This design was run with a modified .lib file in place of the original IHP SG13G2 PDK's. Gate delays, capacitances and power were changed (see the excerpt below), so these are not the results of the original IHP SG13G2. The PDK's .lef, .gds and wire RC files are unchanged.

File: src/rtl/branch_pc_unit_if.sv
`default_nettype none
// ============================================================================
// Module   : branch_pc_unit_if
// Brief    : Address/offset bus between the PC unit and the branch-offset table.
// Revision : 1.0 - initial release
// ============================================================================
interface branch_pc_unit_if;
    logic [5:0] lut_addr;
    logic [3:0] lut_val;

    // The PC unit requests; the table answers combinationally.
    modport master (output lut_addr, input  lut_val);
    modport slave  (input  lut_addr, output lut_val);
endinterface
`default_nettype wire

File: src/rtl/branch_pc_unit.sv
`default_nettype none
// ============================================================================
// Module   : branch_pc_unit
// Brief    : Program counter and branch sequencer with one-bubble table lookup.
// Revision : 1.0 - initial release
// ============================================================================
module branch_pc_unit #(
    parameter int              PC_W     = 8,
    parameter logic [PC_W-1:0] START_PC = '0
) (
    input  wire logic             clk,
    input  wire logic             reset,
    input  wire logic             start,
    input  wire logic             halt,
    input  wire logic             stall_in,
    input  wire logic             br_req,
    input  wire logic [1:0]       br_type,
    input  wire logic             zero_flag,
    input  wire logic [5:0]       br_idx,
    branch_pc_unit_if.master      lut,
    output logic      [PC_W-1:0]  pc,
    output logic                  pc_valid,
    output logic                  redirect,
    output logic                  done
);

    typedef enum logic [1:0] {
        S_IDLE   = 2'd0,
        S_RUN    = 2'd1,
        S_LOOKUP = 2'd2,
        S_HALTED = 2'd3
    } state_t;

    localparam logic [1:0] C_BR_BZ   = 2'b01;
    localparam logic [1:0] C_BR_BNZ  = 2'b10;
    localparam logic [1:0] C_BR_JUMP = 2'b11;

    state_t          state_q, state_d;
    logic [PC_W-1:0] pc_q, pc_d;
    logic [5:0]      lut_addr_q, lut_addr_d;
    logic            pc_valid_q, pc_valid_d;
    logic            redirect_q, redirect_d;
    logic            done_q, done_d;

    logic            w_taken;
    logic [PC_W-1:0] w_offset;

    assign w_taken = br_req & ((br_type == C_BR_JUMP) |
                               ((br_type == C_BR_BZ)  &  zero_flag) |
                               ((br_type == C_BR_BNZ) & ~zero_flag));

    // Table offset is 4-bit two's complement; widen to PC width.
    assign w_offset = {{(PC_W-4){lut.lut_val[3]}}, lut.lut_val};

    always_comb begin
        state_d    = state_q;
        pc_d       = pc_q;
        lut_addr_d = lut_addr_q;
        pc_valid_d = pc_valid_q;
        redirect_d = 1'b0;
        done_d     = done_q;

        unique case (state_q)
            S_IDLE, S_HALTED: begin
                if (start) begin
                    state_d    = S_RUN;
                    pc_d       = START_PC;
                    pc_valid_d = 1'b1;
                    done_d     = 1'b0;
                end
            end
            S_RUN: begin
                if (stall_in) begin
                    state_d = S_RUN;
                end else if (halt) begin
                    state_d    = S_HALTED;
                    done_d     = 1'b1;
                    pc_valid_d = 1'b0;
                end else if (w_taken) begin
                    state_d    = S_LOOKUP;
                    lut_addr_d = br_idx;
                    pc_valid_d = 1'b0;
                end else begin
                    pc_d = pc_q + PC_W'(1);
                end
            end
            S_LOOKUP: begin
                state_d    = S_RUN;
                pc_d       = pc_q + PC_W'(1) + w_offset;
                pc_valid_d = 1'b1;
                redirect_d = 1'b1;
            end
            default: state_d = S_IDLE;
        endcase
    end

    always_ff @(posedge clk or posedge reset) begin
        if (reset) begin
            state_q    <= S_IDLE;
            pc_q       <= START_PC;
            lut_addr_q <= '0;
            pc_valid_q <= 1'b0;
            redirect_q <= 1'b0;
            done_q     <= 1'b0;
        end else begin
            state_q    <= state_d;
            pc_q       <= pc_d;
            lut_addr_q <= lut_addr_d;
            pc_valid_q <= pc_valid_d;
            redirect_q <= redirect_d;
            done_q     <= done_d;
        end
    end

    assign lut.lut_addr = lut_addr_q;
    assign pc           = pc_q;
    assign pc_valid     = pc_valid_q;
    assign redirect     = redirect_q;
    assign done         = done_q;

endmodule
`default_nettype wire

File: src/flat_wrapper.sv
// flat-port wrapper written by rule: the top's interface ports become plain ports
module branch_pc_unit_flat 
#(
    parameter int              PC_W     = 8,
    parameter logic [PC_W-1:0] START_PC = '0
)
  (clk, reset, start, halt, stall_in, br_req, br_type, zero_flag, br_idx, pc, pc_valid, redirect, done, lut_lut_addr, lut_lut_val);
  branch_pc_unit_if lut_i ();
  input  wire logic clk;
  input  wire logic reset;
  input  wire logic start;
  input  wire logic halt;
  input  wire logic stall_in;
  input  wire logic br_req;
  input  wire logic [1:0] br_type;
  input  wire logic zero_flag;
  input  wire logic [5:0] br_idx;
  output logic      [PC_W-1:0] pc;
  output logic pc_valid;
  output logic redirect;
  output logic done;
  output wire logic [$bits(lut_i.lut_addr)-1:0] lut_lut_addr;
  input wire logic [$bits(lut_i.lut_val)-1:0] lut_lut_val;
  assign lut_lut_addr = lut_i.lut_addr;
  assign lut_i.lut_val = lut_lut_val;
  branch_pc_unit #(.PC_W(PC_W), .START_PC(START_PC)) u_core (.clk(clk), .reset(reset), .start(start), .halt(halt), .stall_in(stall_in), .br_req(br_req), .br_type(br_type), .zero_flag(zero_flag), .br_idx(br_idx), .lut(lut_i), .pc(pc), .pc_valid(pc_valid), .redirect(redirect), .done(done));
endmodule
File: config.mk
export PLATFORM = ihp-sg13g2
export DESIGN_NAME = branch_pc_unit_flat
export DESIGN_NICKNAME = d
export VERILOG_FILES = /design/src/rtl/branch_pc_unit_if.sv /design/src/rtl/branch_pc_unit.sv /design/src/flat_wrapper.sv
export SDC_FILE = /design/constraint.sdc
export NUM_CORES = 1
export LEC_CHECK = 0
export ABC_AREA = 1
export BUFFER_PORTS_ARGS = -buffer_cell sg13g2_buf_1
export CAP_MARGIN = 30
export CORE_MARGIN = 25
export CORE_UTILIZATION = 45
export DETAILED_ROUTE_END_ITERATION = 10
export LIB_FILES = /design/modified/sg13g2_stdcell_typ_1p20V_25C.lib
export PLACE_DENSITY = 0.67
export SLEW_MARGIN = 20
export SYNTH_ARGS = -nofsm -noshare
export SYNTH_HDL_FRONTEND = slang
export SYNTH_SLANG_ARGS = --single-unit
File: constraint.sdc
create_clock -name clk -period 2.9 [get_ports clk]
set_input_delay 0.29 -clock clk [delete_from_list [all_inputs] [get_ports clk]]
set_output_delay 0.29 -clock clk [all_outputs]
set_load 0.05 [all_outputs]
File: ihp-sg13g2_excerpts/config.mk
# Some lines of ihp-sg13g2/config.mk
# A value set with ?= is a default, which the design's own settings replace.
export DONT_USE_CELLS += \
sg13g2_lgcp_1 \
sg13g2_sighold \
sg13g2_slgcp_1 \
sg13g2_dfrbp_2
export IO_PLACER_V ?= Metal2
export IO_PLACER_H ?= Metal3
export CORE_MARGIN ?= 17.5
export PLACE_DENSITY ?= 0.65
export MIN_ROUTING_LAYER    ?= Metal2
export MAX_ROUTING_LAYER    ?= Metal5
File: ihp-sg13g2_excerpts/tech.lef
# Some lines of ihp-sg13g2/lef/sg13g2_tech.lef
LAYER Metal2
  TYPE ROUTING ;
  DIRECTION VERTICAL ;
  PITCH 0.48 ;
  WIDTH 0.20 ;
END Metal2
LAYER Metal3
  TYPE ROUTING ;
  DIRECTION HORIZONTAL ;
  PITCH 0.42 ;
  WIDTH 0.20 ;
END Metal3
LAYER Metal4
  TYPE ROUTING ;
  DIRECTION VERTICAL ;
  PITCH 0.48 ;
  WIDTH 0.20 ;
END Metal4
LAYER Metal5
  TYPE ROUTING ;
  DIRECTION HORIZONTAL ;
  PITCH 0.42 ;
  WIDTH 0.20 ;
END Metal5
# Some lines of ihp-sg13g2/lef/sg13g2_stdcell.lef
SITE CoreSite
  CLASS CORE ;
  SIZE 0.48 BY 3.78 ;
END CoreSite
File: ihp-sg13g2_excerpts/setRC.tcl
# Some lines of ihp-sg13g2/setRC.tcl
# kohm/um and pF/um, for estimates until the routed wires are extracted.
set_layer_rc -layer Metal2 -resistance 2.53519E-03 -capacitance 1.69121E-04
set_layer_rc -layer Metal3 -resistance 1.54329E-03 -capacitance 1.82832E-04
set_layer_rc -layer Metal4 -resistance 6.31424E-04 -capacitance 1.66454E-04
set_layer_rc -layer Metal5 -resistance 6.84051E-04 -capacitance 8.57431E-05
set_wire_rc -signal -resistance 2.07259E-03 -capacitance 1.73072E-04
set_wire_rc -clock -resistance 2.48603E-03 -capacitance 1.44812E-04
File: ihp-sg13g2_excerpts/modified/cells.lib
/* modified .lib: these are not the original PDK's values */
/* An excerpt, not the whole library; the values are the modified ones that the flow read. Cells:
   for some kinds of gate, the type with the most instances after synthesis (run 1). It also covers
   part of the worst setup path after layout (run 1). Delay tables are given for some arcs of that
   path, cut to the rows and columns near its slews and loads. Further tables are examples, with
   their first few index points only. Other cells, attributes and tables are omitted. */
/* /design/modified/sg13g2_stdcell_typ_1p20V_25C.lib (modified) */
library (sg13g2_stdcell_typ_1p20V_25C) {
  delay_model : table_lookup;
  capacitive_load_unit (1,pf);
  leakage_power_unit : "1pW";
  time_unit : "1ns";
  voltage_unit : "1V";
  input_threshold_pct_fall : 50;
  input_threshold_pct_rise : 50;
  nom_voltage : 1.2;
  output_threshold_pct_fall : 50;
  output_threshold_pct_rise : 50;
  slew_lower_threshold_pct_fall : 20;
  slew_lower_threshold_pct_rise : 20;
  slew_upper_threshold_pct_fall : 80;
  slew_upper_threshold_pct_rise : 80;
  power_lut_template (POWER_7x7ds1) {
    variable_1 : input_transition_time;
    variable_2 : total_output_net_capacitance;
  }
  lu_table_template (TIMING_DELAY_7x7ds1) {
    variable_1 : input_net_transition;
    variable_2 : total_output_net_capacitance;
  }
  power_lut_template (passive_POWER_7x1ds1) {
    variable_1 : input_transition_time;
  }
  cell (sg13g2_a21oi_1) {
    area : 9.072;
    cell_leakage_power : 43.5013;
    pin (Y) {
      direction : "output";
      function : "!((A1*A2)+B1)";
      internal_power () {
        related_pin : "B1";
        rise_power (POWER_7x7ds1) {
          index_1 ("0.0186, 0.0966, 0.174");
          index_2 ("0.001, 0.0234");
          values ( \
            "0.00268983, 0.00322651", \
            "0.00261853, 0.00292801", \
            "0.00280324, 0.0028362" \
          );
        }
      }
    }
    pin (A1) {
      direction : "input";
      capacitance : 0.00256183;
    }
    pin (A2) {
      direction : "input";
      capacitance : 0.00259207;
    }
    pin (B1) {
      direction : "input";
      capacitance : 0.00244655;
    }
  }
  cell (sg13g2_a21oi_2) {
    area : 14.5152;
    pin (Y) {
      direction : "output";
      function : "!((A1*A2)+B1)";
      timing () {
        related_pin : "A1";
        timing_sense : negative_unate;
        timing_type : combinational;
        cell_rise (TIMING_DELAY_7x7ds1) {
          index_1 ("0.0186, 0.0966");
          index_2 ("0.001, 0.0468");
          values ( \
            "0.0461043, 0.192802", \
            "0.0726817, 0.227764" \
          );
        }
      }
    }
    pin (A1) {
      direction : "input";
      capacitance : 0.00494108;
    }
    pin (A2) {
      direction : "input";
      capacitance : 0.00516824;
    }
    pin (B1) {
      direction : "input";
      capacitance : 0.00479409;
    }
  }
  cell (sg13g2_and2_1) {
    area : 9.072;
    cell_leakage_power : 63.3006;
    pin (X) {
      direction : "output";
      function : "(A*B)";
      timing () {
        related_pin : "A";
        timing_sense : positive_unate;
        timing_type : combinational;
        cell_rise (TIMING_DELAY_7x7ds1) {
          index_1 ("0.0186, 0.0966, 0.174");
          index_2 ("0.001, 0.0234, 0.039");
          values ( \
            "0.0808829, 0.1648, 0.218118", \
            "0.120154, 0.205259, 0.258484", \
            "0.145925, 0.232038, 0.285539" \
          );
        }
      }
    }
    pin (A) {
      direction : "input";
      capacitance : 0.00261884;
    }
    pin (B) {
      direction : "input";
      capacitance : 0.0026122;
    }
  }
  cell (sg13g2_buf_2) {
    area : 9.072;
    cell_leakage_power : 96.2189;
    pin (X) {
      direction : "output";
      function : "A";
      timing () {
        related_pin : "A";
        timing_sense : positive_unate;
        timing_type : combinational;
        cell_rise (TIMING_DELAY_7x7ds1) {
          index_1 ("0.0186, 0.0966, 0.174");
          index_2 ("0.001, 0.0468, 0.078");
          values ( \
            "0.103726, 0.233474, 0.314439", \
            "0.172991, 0.304738, 0.385614", \
            "0.217806, 0.352294, 0.433294" \
          );
        }
      }
    }
    pin (A) {
      direction : "input";
      capacitance : 0.00309073;
    }
  }
  cell (sg13g2_dfrbpq_1) {
    area : 48.9888;
    cell_leakage_power : 275.679;
    pin (Q) {
      direction : "output";
      function : "IQ";
      timing () {
        related_pin : "CLK";
        timing_sense : non_unate;
        timing_type : rising_edge;
        cell_rise (TIMING_DELAY_7x7ds1) {
          index_1 ("0.0966, 0.174");
          index_2 ("0.001, 0.0234, 0.039, 0.0648");
          values ( \
            "0.343173, 0.459673, 0.536547, 0.663123", \
            "0.388607, 0.504892, 0.581748, 0.708304" \
          );
        }
      }
    }
    pin (CLK) {
      direction : "input";
      capacitance : 0.00229883;
      internal_power () {
        rise_power (passive_POWER_7x1ds1) {
          index_1 ("0.0186, 0.0966");
          values ( \
            "0.0150236, 0.0144983" \
          );
        }
      }
    }
    pin (D) {
      direction : "input";
      capacitance : 0.00117828;
    }
    pin (RESET_B) {
      direction : "input";
      capacitance : 0.00422193;
    }
    ff (IQ,IQN) {
      clear : "RESET_B'";
      clocked_on : "CLK";
      next_state : "D";
    }
  }
  cell (sg13g2_inv_1) {
    area : 5.4432;
    cell_leakage_power : 27.7214;
    pin (Y) {
      direction : "output";
      function : "!(A)";
      timing () {
        related_pin : "A";
        timing_sense : negative_unate;
        timing_type : combinational;
        cell_rise (TIMING_DELAY_7x7ds1) {
          index_1 ("0.0186, 0.0966, 0.174");
          index_2 ("0.001, 0.0234, 0.039");
          values ( \
            "0.0394842, 0.163002, 0.246023", \
            "0.0764801, 0.244568, 0.330897", \
            "0.0949619, 0.309178, 0.405575" \
          );
        }
      }
    }
    pin (A) {
      direction : "input";
      capacitance : 0.00335492;
    }
  }
  cell (sg13g2_mux2_1) {
    area : 18.144;
    cell_leakage_power : 167.511;
    pin (X) {
      direction : "output";
      function : "(!S*A0)+(S*A1)";
      timing () {
        related_pin : "A0";
        timing_sense : positive_unate;
        timing_type : combinational;
        cell_rise (TIMING_DELAY_7x7ds1) {
          index_1 ("0.0186, 0.0966");
          index_2 ("0.001, 0.0234, 0.039");
          values ( \
            "0.0948702, 0.179673, 0.232977", \
            "0.137516, 0.222718, 0.276138" \
          );
        }
      }
    }
    pin (A0) {
      direction : "input";
      capacitance : 0.00264152;
    }
    pin (A1) {
      direction : "input";
      capacitance : 0.00274038;
    }
    pin (S) {
      direction : "input";
      capacitance : 0.00479779;
    }
  }
  cell (sg13g2_nand2_1) {
    area : 7.2576;
    cell_leakage_power : 51.1847;
    pin (Y) {
      direction : "output";
      function : "!(A*B)";
      internal_power () {
        related_pin : "B";
        rise_power (POWER_7x7ds1) {
          index_1 ("0.0186, 0.0966");
          index_2 ("0.001, 0.0234, 0.039");
          values ( \
            "0.00163043, 0.00175375, 0.00173312", \
            "0.00150292, 0.00163996, 0.00164431" \
          );
        }
      }
    }
    pin (A) {
      direction : "input";
      capacitance : 0.00245304;
    }
    pin (B) {
      direction : "input";
      capacitance : 0.0025314;
    }
  }
  cell (sg13g2_nand2_2) {
    area : 10.8864;
    pin (Y) {
      direction : "output";
      function : "!(A*B)";
      timing () {
        related_pin : "B";
        timing_sense : negative_unate;
        timing_type : combinational;
        cell_fall (TIMING_DELAY_7x7ds1) {
          index_1 ("0.0186, 0.0966, 0.174");
          index_2 ("0.001, 0.0468, 0.078");
          values ( \
            "0.041254, 0.163818, 0.245603", \
            "0.0705473, 0.209288, 0.291954", \
            "0.0869933, 0.248095, 0.334506" \
          );
        }
      }
    }
    pin (A) {
      direction : "input";
      capacitance : 0.00475288;
    }
    pin (B) {
      direction : "input";
      capacitance : 0.00485616;
    }
  }
  cell (sg13g2_nand2b_1) {
    area : 9.072;
    pin (Y) {
      direction : "output";
      function : "!(!A_N*B)";
      timing () {
        related_pin : "A_N";
        timing_sense : positive_unate;
        timing_type : combinational;
        cell_rise (TIMING_DELAY_7x7ds1) {
          index_1 ("0.0966, 0.174, 0.3294");
          index_2 ("0.001, 0.0234");
          values ( \
            "0.105093, 0.186327", \
            "0.130964, 0.212941", \
            "0.167419, 0.252151" \
          );
        }
      }
    }
    pin (A_N) {
      direction : "input";
      capacitance : 0.00190585;
    }
    pin (B) {
      direction : "input";
      capacitance : 0.00257156;
    }
  }
  cell (sg13g2_nand2b_2) {
    area : 14.5152;
    pin (Y) {
      direction : "output";
      function : "!(!A_N*B)";
      timing () {
        related_pin : "A_N";
        timing_sense : positive_unate;
        timing_type : combinational;
        cell_fall (TIMING_DELAY_7x7ds1) {
          index_1 ("0.0186, 0.0966, 0.174, 0.3294");
          index_2 ("0.001, 0.0468, 0.078");
          values ( \
            "0.103583, 0.231527, 0.313618", \
            "0.150536, 0.278756, 0.360953", \
            "0.182703, 0.312501, 0.394728", \
            "0.230268, 0.363118, 0.445433" \
          );
        }
      }
    }
    pin (A_N) {
      direction : "input";
      capacitance : 0.00186973;
    }
    pin (B) {
      direction : "input";
      capacitance : 0.00477331;
    }
  }
  cell (sg13g2_nand4_1) {
    area : 10.8864;
    pin (Y) {
      direction : "output";
      function : "!(A*B*C*D)";
      timing () {
        related_pin : "A";
        timing_sense : negative_unate;
        timing_type : combinational;
        cell_fall (TIMING_DELAY_7x7ds1) {
          index_1 ("0.0966, 0.174, 0.3294");
          index_2 ("0.001, 0.0234");
          values ( \
            "0.102439, 0.331486", \
            "0.125095, 0.372376", \
            "0.15752, 0.446274" \
          );
        }
      }
    }
    pin (A) {
      direction : "input";
      capacitance : 0.00244038;
    }
    pin (B) {
      direction : "input";
      capacitance : 0.00255879;
    }
    pin (C) {
      direction : "input";
      capacitance : 0.00257471;
    }
    pin (D) {
      direction : "input";
      capacitance : 0.00254944;
    }
  }
  cell (sg13g2_nor2_1) {
    area : 7.2576;
    cell_leakage_power : 32.3402;
    pin (Y) {
      direction : "output";
      function : "!(A+B)";
      timing () {
        related_pin : "A";
        timing_sense : negative_unate;
        timing_type : combinational;
        cell_rise (TIMING_DELAY_7x7ds1) {
          index_1 ("0.0186, 0.0966");
          index_2 ("0.001, 0.0234");
          values ( \
            "0.049918, 0.205771", \
            "0.0780766, 0.242808" \
          );
        }
      }
    }
    pin (A) {
      direction : "input";
      capacitance : 0.00328393;
    }
    pin (B) {
      direction : "input";
      capacitance : 0.00315258;
    }
  }
  cell (sg13g2_o21ai_1) {
    area : 9.072;
    cell_leakage_power : 88.648;
    pin (Y) {
      direction : "output";
      function : "!((A1+A2)*B1)";
      timing () {
        related_pin : "A1";
        timing_sense : negative_unate;
        timing_type : combinational;
        cell_rise (TIMING_DELAY_7x7ds1) {
          index_1 ("0.0186, 0.0966, 0.174");
          index_2 ("0.001, 0.0234");
          values ( \
            "0.10561, 0.353331", \
            "0.15065, 0.404531", \
            "0.179937, 0.448349" \
          );
        }
      }
    }
    pin (A1) {
      direction : "input";
      capacitance : 0.00387728;
    }
    pin (A2) {
      direction : "input";
      capacitance : 0.00384169;
    }
    pin (B1) {
      direction : "input";
      capacitance : 0.00369107;
    }
  }
  cell (sg13g2_xnor2_1) {
    area : 14.5152;
    cell_leakage_power : 116.86;
    pin (Y) {
      direction : "output";
      function : "!(A^B)";
      timing () {
        related_pin : "B";
        timing_sense : non_unate;
        timing_type : combinational;
        cell_rise (TIMING_DELAY_7x7ds1) {
          index_1 ("0.0186, 0.0966, 0.174, 0.3294");
          index_2 ("0.001, 0.0234");
          values ( \
            "0.0933372, 0.356816", \
            "0.149369, 0.428122", \
            "0.18451, 0.495984", \
            "0.232072, 0.614786" \
          );
        }
      }
    }
    pin (A) {
      direction : "input";
      capacitance : 0.00455365;
    }
    pin (B) {
      direction : "input";
      capacitance : 0.00412153;
    }
  }
}
The following results are with the modified .lib, not the original.
## The excerpt's cells in the synthesized netlist (run 1)

Cells by type:

| cell | count | total area (sq um) |
|---|---|---|
| nand2_1 | 25 | 181.4 |
| inv_1 | 22 | 119.8 |
| dfrbpq_1 | 19 | 930.8 |
| a21oi_1 | 15 | 136.1 |
| nor2_1 | 14 | 101.6 |
| mux2_1 | 6 | 108.9 |
| nand2b_1 | 6 | 54.4 |
| o21ai_1 | 6 | 54.4 |
| xnor2_1 | 5 | 72.6 |
| nand2_2 | 5 | 54.4 |
| nand2b_2 | 3 | 43.5 |
| a21oi_2 | 2 | 29.0 |
| nand4_1 | 1 | 10.9 |
| and2_1 | 1 | 9.1 |
| buf_2 | 1 | 9.1 |
| types not in the excerpt (8) | 25 | 255.5 |
| total | 156 | 2,171.5 |

## Slew, load and delay along the final worst setup path (run 1)

With extracted wires. A load is pins plus wire; the timer also models wire resistance, so a delay can differ from the table's value at that load.

- Kind: reg-to-reg
- Clock arrival at the launching flip-flop: 0.3947 ns

Arc by arc:

| cell | pins | edges | wire delay to the input (ns) | slew at the input (ns) | load capacitance (pF) | arc delay (ns) |
|---|---|---|---|---|---|---|
| dfrbpq_1 | CLK -> Q | rise -> rise | 0.0000 | 0.1067 | 0.0325 | 0.5102 |
| nand4_1 | A -> Y | rise -> fall | 0.0002 | 0.2426 | 0.0103 | 0.2491 |
| nand2b_2 | A_N -> Y | fall -> fall | 0.0002 | 0.2106 | 0.0130 | 0.2280 |
| nand2b_2 | A_N -> Y | fall -> fall | 0.0001 | 0.0793 | 0.0100 | 0.1653 |
| nand2b_2 | A_N -> Y | fall -> fall | 0.0001 | 0.0703 | 0.0086 | 0.1559 |
| xnor2_1 | B -> Y | fall -> rise | 0.0001 | 0.0664 | 0.0095 | 0.2311 |
| xnor2_1 | B -> Y | rise -> rise | 0.0001 | 0.2273 | 0.0103 | 0.3408 |
| nand2b_1 | A_N -> Y | rise -> rise | 0.0002 | 0.2797 | 0.0061 | 0.1747 |
| nand2_2 | B -> Y | rise -> fall | 0.0000 | 0.0549 | 0.0073 | 0.0727 |
| a21oi_2 | A1 -> Y | fall -> rise | 0.0001 | 0.0609 | 0.0030 | 0.0672 |

- Arrival time: 2.5906 ns
- Required time: 3.0878 ns
- Setup slack: 0.4972 ns

The following results are with the modified .lib, not the original.
==> impl_metrics.tcl, run 1 <==
set metrics [dict create \
    yosys.area_share.xor_xnor_pct 3.34 \
    crit_fanout 8 \
    clk_pin_slew_ns 0.11 \
    cts_made_buffers 5 \
    cts_root_buf "buf_2" \
    vias 1131 \
    ios 36 \
    cts_setup_buffers 0 \
    fmaxAchievable_mhz 416 \
    synth_simple_gate_area_share_pct 26.5 \
    die_y_microns 119 \
    syn_area_per_cell_sq_um 13.9 \
    syn2layout_area_growth_pct 15.4 \
    p_sw_share_pct 37.0 \
    cts.path.max_buffers 2 \
    cts_tree "built" \
    powerDensity_nw_per_um2 603 \
    power.switching_mw 0.559 \
    cp-end-kind "flip-flop" \
    grt_pass1_vias 1195 \
    grt_overflow 0 \
    fin_cells 201 \
    synth_comb_area_leader "simple AND/OR/NAND/NOR gates" \
    wl_per_cell_microns 22.4 \
    internal_power_mw 0.953 \
    via_per_inst 5.63 \
    required_ns 3.09 \
    tns_ns 0 \
    slew_headroom_pct 83.3 \
    arrival_ns 2.59 \
    ctsResizeCount 0 \
    antenna_found_initial 0 \
    ys_warn_count 1 \
    hold_buffers 0 \
    io_buffers 35 \
    period_needed_ns 2.40 \
    layout_commonest_cell "buf_1" \
    initial_core_util_pct 49.2 \
    drtIter0Drc 79 \
    fin_total_pwr_mw 1.51 \
    critPathLaunchType "flip-flop" \
    dr.pass1.iters 4 \
    cts_max_level 2 \
    irDropWorstVdd_mv 3.38 \
    fp.dieArea_sq_um 14300 \
    rsz0062_at_grt "false" \
    final_cell_mix "41 x buf_1, 25 x nand2_1, 22 x inv_1" \
    netlist_area_sq_um 2170 \
    p_leak_nw 89.5 \
    maxSlewViolCount 0 \
    drc 0 \
    num_rows 17 \
    synth_mux_area_share_pct 5.01 \
    num_antenna_cells 0 \
    drv_fanout 0 \
    place_inst 195 \
    hp-class "in -> reg" \
    p_comb_share_pct 44.1 \
    seq_area_frac_synth_pct 42.9 \
    yosys_register_bits 19 \
    synthCells 156 \
    cts_sinks 19 \
    path_class "reg -> reg" \
    dp_hpwl_microns 3740 \
    routed_wl_microns 4510 \
    post_dp_cell_area_sq_um 2450 \
    clk_latency_ns 0.39 \
    grt_start_max_net_pins 9 \
    drive_gt1_share_pct 9.95 \
    drtAntennaViolNets 0 \
    ys_types 23 \
    gp_congestion 0.544 \
    taps 0 \
    grt_usage_pct 4.64 \
    fin_nets 221 \
    status "finished, final reports clean" \
    fin_crit_sh_pct 82.9 \
    finClkSkew_ns 0.00950 \
    core-area_sq_um 4410 \
    p_clk_share_pct 5.9 \
    grt_pass1_wl_microns 7390 \
    maxCapViolations 0 \
    setup_viol_count_final 0 \
    tightest_slew_ns 0.419 \
    fin_area_sq_um 2510 \
    seqPwrFrac_pct 50.0 \
    syn_nets 175 \
    hold_viol 0 \
    synth_compound_area_share_pct 15.4 \
    die_w_microns 119 \
]
[cells by family after synthesis]
group | after synthesis
AND/OR/NAND/NOR | 67
buffers and inverters | 26
multiplexers | 6
flip-flops | 19
AO/OA/AOI/OAI | 33
XOR/XNOR | 5
[state kept, by name (all words and copies together) (netlist names)]
register             count
u_core.pc                8
u_core.state_q           2
u_core.done              1
u_core.redirect          1
u_core.lut.lut_addr      6
u_core.pc_valid          1
[metal layers]
| layer | wire, microns | track usage (%) | share of wire, % |
|---|---|---|---|
| Metal5 | 0 | 0 | 0 |
| Metal4 | 55 | 0 | 1.2 |
| Metal2 | 2490 | 12.0 | 55 |
| Metal3 | 1960 | 7.14 | 43 |
[power groups by stage]
stage	clock network [mW]	registers (mW)	logic, mW
final	0.0894	0.756	0.666
after detailed placement	0	0.771	0.673
after global placement	0	0.768	0.657
after global routing	0.104	0.769	0.747
after floorplan	0	0.944	0.345
after CTS	0.0924	0.758	0.676
[path summary, 6_finish.rpt]
check	end	from	cells after the start	slack, ns
worst max-delay path	u_core.pc[7]	u_core.pc[0]	9	0.50
worst min-delay path	u_core.lut.lut_addr[2]	br_idx[2]	2	0.18
worst max register to register	u_core.pc[7]	u_core.pc[0]	9	0.50
worst min register to register	u_core.lut.lut_addr[4]	u_core.lut.lut_addr[4]	1	0.55
max in group asynchronous	u_core.lut.lut_addr[5]	reset	4	1.62
min in group asynchronous	u_core.pc[6]	reset	2	0.51
[area by class of cell]
cell class	instances	area, sq um
fillers	257	1910
multi-input cells	111	1090
flip-flops and latches	19	931
repair buffers	40	290
inverters	25	142
clock buffers	6	52.6
[synth_stat cells, drive strengths merged]
cell,n,area share (%)
nand2,30,11
inv,25,6.5
dfrbpq,19,43
a21oi,17,7.6
nor2,16,5.7
nand2b,9,4.5
a22oi,8,4.0
mux2,6,5.0
nand3,6,2.5
o21ai,6,2.5
xnor2,5,3.3
nand3b,2,1.2
nor2b,2,0.84
a21o,1,0.58
a221oi,1,0.67
and2,1,0.42
buf,1,0.42
nand4,1,0.50
[through the flow]
stage          utilization [%]  worst slack, ns  hold slack, ns
2_1_floorplan                -            0.417           0.469
3_3_place_gp              55.6            0.722           0.501
3_5_place_dp              55.6            0.609           0.503
4_1_cts                   56.8            0.521           0.169
5_1_grt                   56.8            0.251           0.135
6_report                  56.8            0.497           0.178
[worst max-delay path, cell delays in order, from the launching register on]
cell and delay, ns:
dfrbpq_1 0.51, nand4_1 0.25, nand2b_2 0.23, nand2b_2 0.17, nand2b_2 0.16, xnor2_1 0.23
xnor2_1 0.34, nand2b_1 0.17, nand2_2 0.07, a21oi_2 0.07
Note: power is estimated with default switching activity, not from simulation.
==> run 2: changes to the inputs <==
==> constraint.sdc (replaced) <==
create_clock -name clk -period 2.43 [get_ports clk]
set_input_delay 0.243 -clock clk [delete_from_list [all_inputs] [get_ports clk]]
set_output_delay 0.243 -clock clk [all_outputs]
set_load 0.05 [all_outputs]
The following results are with the modified .lib, not the original.
==> impl_metrics.tcl, run 2 (synthesized netlist as in run 1, its figures left out) <==
set metrics [dict create \
    use_metal3_pct 6.91 \
    grt_start_max_net_pins 9 \
    drc 0 \
    setup_viol_count_final 0 \
    tightest_slew_ns 0.428 \
    fp.dieArea_sq_um 14300 \
    grt_pass1_vias 1202 \
    layout_commonest_cell "buf_1" \
    dr.pass1.iters 4 \
    hold_viol 0 \
    cp-end-kind "flip-flop" \
    grt_pass1_wl_microns 7390 \
    syn2layout_area_growth_pct 17.9 \
    cts_max_level 2 \
    die_w_microns 119 \
    fin_nets 225 \
    cts_root_buf "buf_2" \
    largest_register_ffs 8 \
    wl_per_cell_microns 22.4 \
    grt-busiest-layer "Metal2" \
    fin_total_pwr_mw 1.85 \
    maxCapViolations 0 \
    post-route-util_pct 58.0 \
    antenna_found_initial 0 \
    drtAntennaViolNets 0 \
    num_antenna_cells 0 \
    hp-class "in -> reg" \
    metal3_length_microns 1970 \
    grt_usage_pct 4.63 \
    slew_headroom_pct 82.9 \
    cts.path.max_buffers 2 \
    finClkSkew_ns 0.0267 \
    timing.rr.end "u_core.pc[7]" \
    cts_sinks 19 \
    grt_overflow 0 \
    die_y_microns 119 \
    clk_latency_ns 0.40 \
    gp_congestion 0.551 \
    drive_gt1_share_pct 12.1 \
    final_cell_mix "46 x buf_1, 25 x nand2_1, 21 x inv_1" \
    path_class "reg -> reg" \
    tns_ns 0 \
    io_buffers 35 \
    fmaxAchievable_mhz 435 \
    critPathLaunchType "flip-flop" \
    clk_pin_slew_ns 0.12 \
    drv_fanout 0 \
    wl_metal4_microns 40 \
    dp_hpwl_microns 3700 \
    crit_fanout 7 \
    num_rows 17 \
    fin_crit_sh_pct 94.5 \
    use_metal4_pct 0 \
    irDropWorstVdd_mv 7.00 \
    via_per_inst 5.43 \
    r2r-start "u_core.pc[0]" \
    maxSlewViolCount 0 \
    hold_buffers 0 \
    ff2ff_path_depth 9 \
    whs_path_depth 2 \
    gr-usage-metal2_pct 12.2 \
    post_dp_cell_area_sq_um 2450 \
    cts_made_buffers 5 \
    p_leak_nw 85.0 \
    ios 36 \
    whs_ns 0.115 \
    core-area_sq_um 4410 \
    arrival_ns 2.50 \
    fin_area_sq_um 2560 \
    cts_tree "built" \
    drtIter0Drc 71 \
    hold-path-endpoint "u_core.lut.lut_addr[0]" \
    rsz0062_at_grt "true" \
    vias 1124 \
    initial_core_util_pct 49.2 \
    wl_metal2_microns 2620 \
    hp-start "br_idx[0]" \
    powerDensity_nw_per_um2 723 \
    regToRegSetupSlack_ns 0.13 \
    routed_wl_microns 4630 \
    status "finished, final reports clean" \
    required_ns 2.63 \
    taps 0 \
    period_needed_ns 2.30 \
]
==> run 2: critical path, stage by stage, from the launching register on <==
cell and delay [ns]:
dfrbpq_2 0.46, nand4_1 0.28, nand2b_2 0.23, nand2b_2 0.16
nand2b_2 0.16, xnor2_1 0.22, xnor2_1 0.29, nand2b_1 0.17
nand2_2 0.07, a21oi_2 0.07
==> run 2: timing repair <==
action	CTS	global route
setup buffers	0	5
setup endpoints to repair	0	2
gates resized for setup	0	2
==> run 2: metal layers <==
layer   vias up  part of all wire [%]
Metal4        0                  0.86
Metal2      488                    57
Metal1      626                     -
Metal3       10                    42
Metal5        -                     0
==> run 2: cell type report <==
class,instances,area [sq um]
clock buffer,8,67.1
fill,270,1850
inverter,25,143
multi-input combinational,111,1090
sequential,19,934
timing repair buffer,44,321
==> run 2: worst max-delay path by stage <==
stage,from,end,cells past startpoint
after floorplan,u_core.pc[2],u_core.pc[7],9
after global routing,u_core.pc[0],u_core.pc[7],9
after detailed placement,u_core.pc[0],u_core.pc[7],9
final,u_core.pc[0],u_core.pc[7],9
after global placement,u_core.pc[0],u_core.pc[7],9
after CTS,u_core.pc[0],u_core.pc[7],9
==> run 2: through the flow <==
step,std cells,setup WS (ns)
2_1_floorplan,156,0.0340
3_3_place_gp,194,0.297
3_5_place_dp,194,0.200
4_1_cts,202,0.162
5_1_grt,207,-0.0276
6_report,207,0.133
==> run 2: where the power goes <==
part           switching (mW)  internal, mW  total [mW]
registers              0.0661         0.838       0.904
logic                   0.550         0.272       0.823
clock network          0.0699        0.0533       0.123
==> run 3: changes to the inputs <==
--- a/config.mk
+++ b/config.mk
@@ -7,12 +7,12 @@
 export LEC_CHECK = 0
 export ABC_AREA = 1
 export BUFFER_PORTS_ARGS = -buffer_cell sg13g2_buf_1
-export CAP_MARGIN = 30
+export CAP_MARGIN = 20
 export CORE_MARGIN = 25
-export CORE_UTILIZATION = 45
+export CORE_UTILIZATION = 53
 export DETAILED_ROUTE_END_ITERATION = 10
 export LIB_FILES = /design/modified/sg13g2_stdcell_typ_1p20V_25C.lib
-export PLACE_DENSITY = 0.67
+export PLACE_DENSITY = 0.78
 export SLEW_MARGIN = 20
 export SYNTH_ARGS = -nofsm -noshare
 export SYNTH_HDL_FRONTEND = slang
The following results are with the modified .lib, not the original.
==> impl_metrics.tcl, run 3 (synthesized netlist as in run 1, its figures left out) <==
set metrics [dict create \
    layout_commonest_cell "buf_1" \
    final_cell_mix "44 x buf_1, 24 x nand2_1, 22 x inv_1" \
    grt_usage_pct 4.92 \
    rsz0062_at_grt "true" \
    tns_ns 0 \
    cts_sinks 19 \
    setup_ws_ns 0.140 \
    syn2layout_area_growth_pct 16.9 \
    num_antenna_cells 0 \
    grt_pass1_vias 1104 \
    fp.dieArea_sq_um 13000 \
    cts_made_buffers 5 \
    num_rows 16 \
    grt_pass1_wl_microns 6930 \
    place_ws_ns 0.261 \
    drtAntennaViolNets 0 \
    taps 0 \
    ios 36 \
    drv_fanout 0 \
    wl_metal4_microns 63 \
    power.switching_mw 0.676 \
    io_buffers 35 \
    arrival_ns 2.49 \
    seqPwrFrac_pct 49.5 \
    p_comb_share_pct 44.0 \
    tightest_slew_ns 0.436 \
    fin_nets 222 \
    setup_viol_count_final 0 \
    initial_core_util_pct 56.7 \
    dp_hpwl_microns 3610 \
    die_y_microns 114 \
    nFillCells 208 \
    slew_headroom_pct 82.6 \
    core-area_sq_um 3830 \
    path_class "reg -> reg" \
    fin_crit_sh_pct 94.2 \
    clk_pin_slew_ns 0.11 \
    wl_per_cell_microns 21.2 \
    whs_ns 0.115 \
    p_clk_share_pct 6.5 \
    largest_register_ffs 8 \
    irDropWorstVdd_mv 4.19 \
    vias 1107 \
    metal3_length_microns 1820 \
    critPathLaunchType "flip-flop" \
    gp_congestion 0.563 \
    ff_latch_area_sq_um 934 \
    clk_latency_ns 0.40 \
    powerDensity_nw_per_um2 723 \
    cts_tree "built" \
    drc 0 \
    multi_input_area_sq_um 1090 \
    crit_fanout 8 \
    hold_viol 0 \
    internal_power_mw 1.16 \
    antenna_found_initial 0 \
    drive_gt1_share_pct 11.3 \
    wl_metal2_microns 2450 \
    fmaxAchievable_mhz 437 \
    status "finished, final reports clean" \
    cp-end-kind "flip-flop" \
    grt_overflow 0 \
    grt_start_max_net_pins 9 \
    required_ns 2.63 \
    maxCapViolations 0 \
    p_leak_nw 60.6 \
    hp-class "in -> reg" \
    drtIter0Drc 57 \
    via_per_inst 5.43 \
    die_w_microns 114 \
    p_sw_share_pct 36.9 \
    cts_max_level 2 \
    cts_root_buf "buf_2" \
    maxSlewViolCount 0 \
    cts.path.max_buffers 2 \
    period_needed_ns 2.29 \
    dr.pass1.iters 4 \
    finClkSkew_ns 0.0147 \
    routed_wl_microns 4330 \
]
run 3: final cells by class:
type | count | area share (%)
Clock buffer | 8 | 2.64
Inverter | 25 | 5.72
Multi-Input combinational cell | 111 | 43.1
Sequential cell | 19 | 36.8
Timing Repair Buffer | 41 | 11.7
run 3: layer usage:
metal	global-route usage, %	part of all wire (%)	vias up
Metal4	0	1.5	0
Metal2	13.3	57	479
Metal5	0	0	-
Metal1	-	-	617
Metal3	7.13	42	11
run 3: through the flow:
stage          power, mW  utilization, %  cell area (sq um)  cells
6_report            1.83            66.2               2540    204
5_1_grt             1.96            66.2               2540    204
4_1_cts             1.83            65.7               2520    202
3_5_place_dp        1.72            63.9               2450    194
3_3_place_gp        1.70            63.9               2450    194
2_1_floorplan       1.54               -               2180    156
run 3: critical path: stages (launching register included):
cell      delay, ns
dfrbpq_2       0.48
nand4_1        0.24
nand2b_2       0.23
nand2b_2       0.17
nand2b_2       0.16
xnor2_1        0.22
xnor2_1        0.29
nand2b_1       0.17
nand2_2        0.07
a21oi_2        0.07
run 3: repair_timing:
item                       CTS  global route
hold buffers                 0             0
setup buffers                0             2
gates resized for setup      0             2
setup endpoints to repair    0             2
run 3: final timing paths:
check / cells after the start / slack (ns) / startpoint / end
setup / recovery: 9 / 0.14 / u_core.pc[0] / u_core.pc[7]
max in group asynchronous: 3 / 1.43 / reset / u_core.pc[5]
setup reg to reg: 9 / 0.14 / u_core.pc[0] / u_core.pc[7]
min in group asynchronous: 2 / 0.45 / reset / u_core.lut.lut_addr[3]
hold / removal: 2 / 0.12 / br_idx[0] / u_core.lut.lut_addr[0]
hold reg to reg: 1 / 0.54 / u_core.lut.lut_addr[5] / u_core.lut.lut_addr[5]
run 3: power by group through the flow:
stage | clock (mW) | combinational (mW) | sequential [mW]
floorplan | 0 | 0.411 | 1.13
global placement | 0 | 0.778 | 0.918
detailed placement | 0 | 0.797 | 0.923
CTS | 0.122 | 0.801 | 0.906
global route | 0.136 | 0.900 | 0.923
finish | 0.119 | 0.808 | 0.908
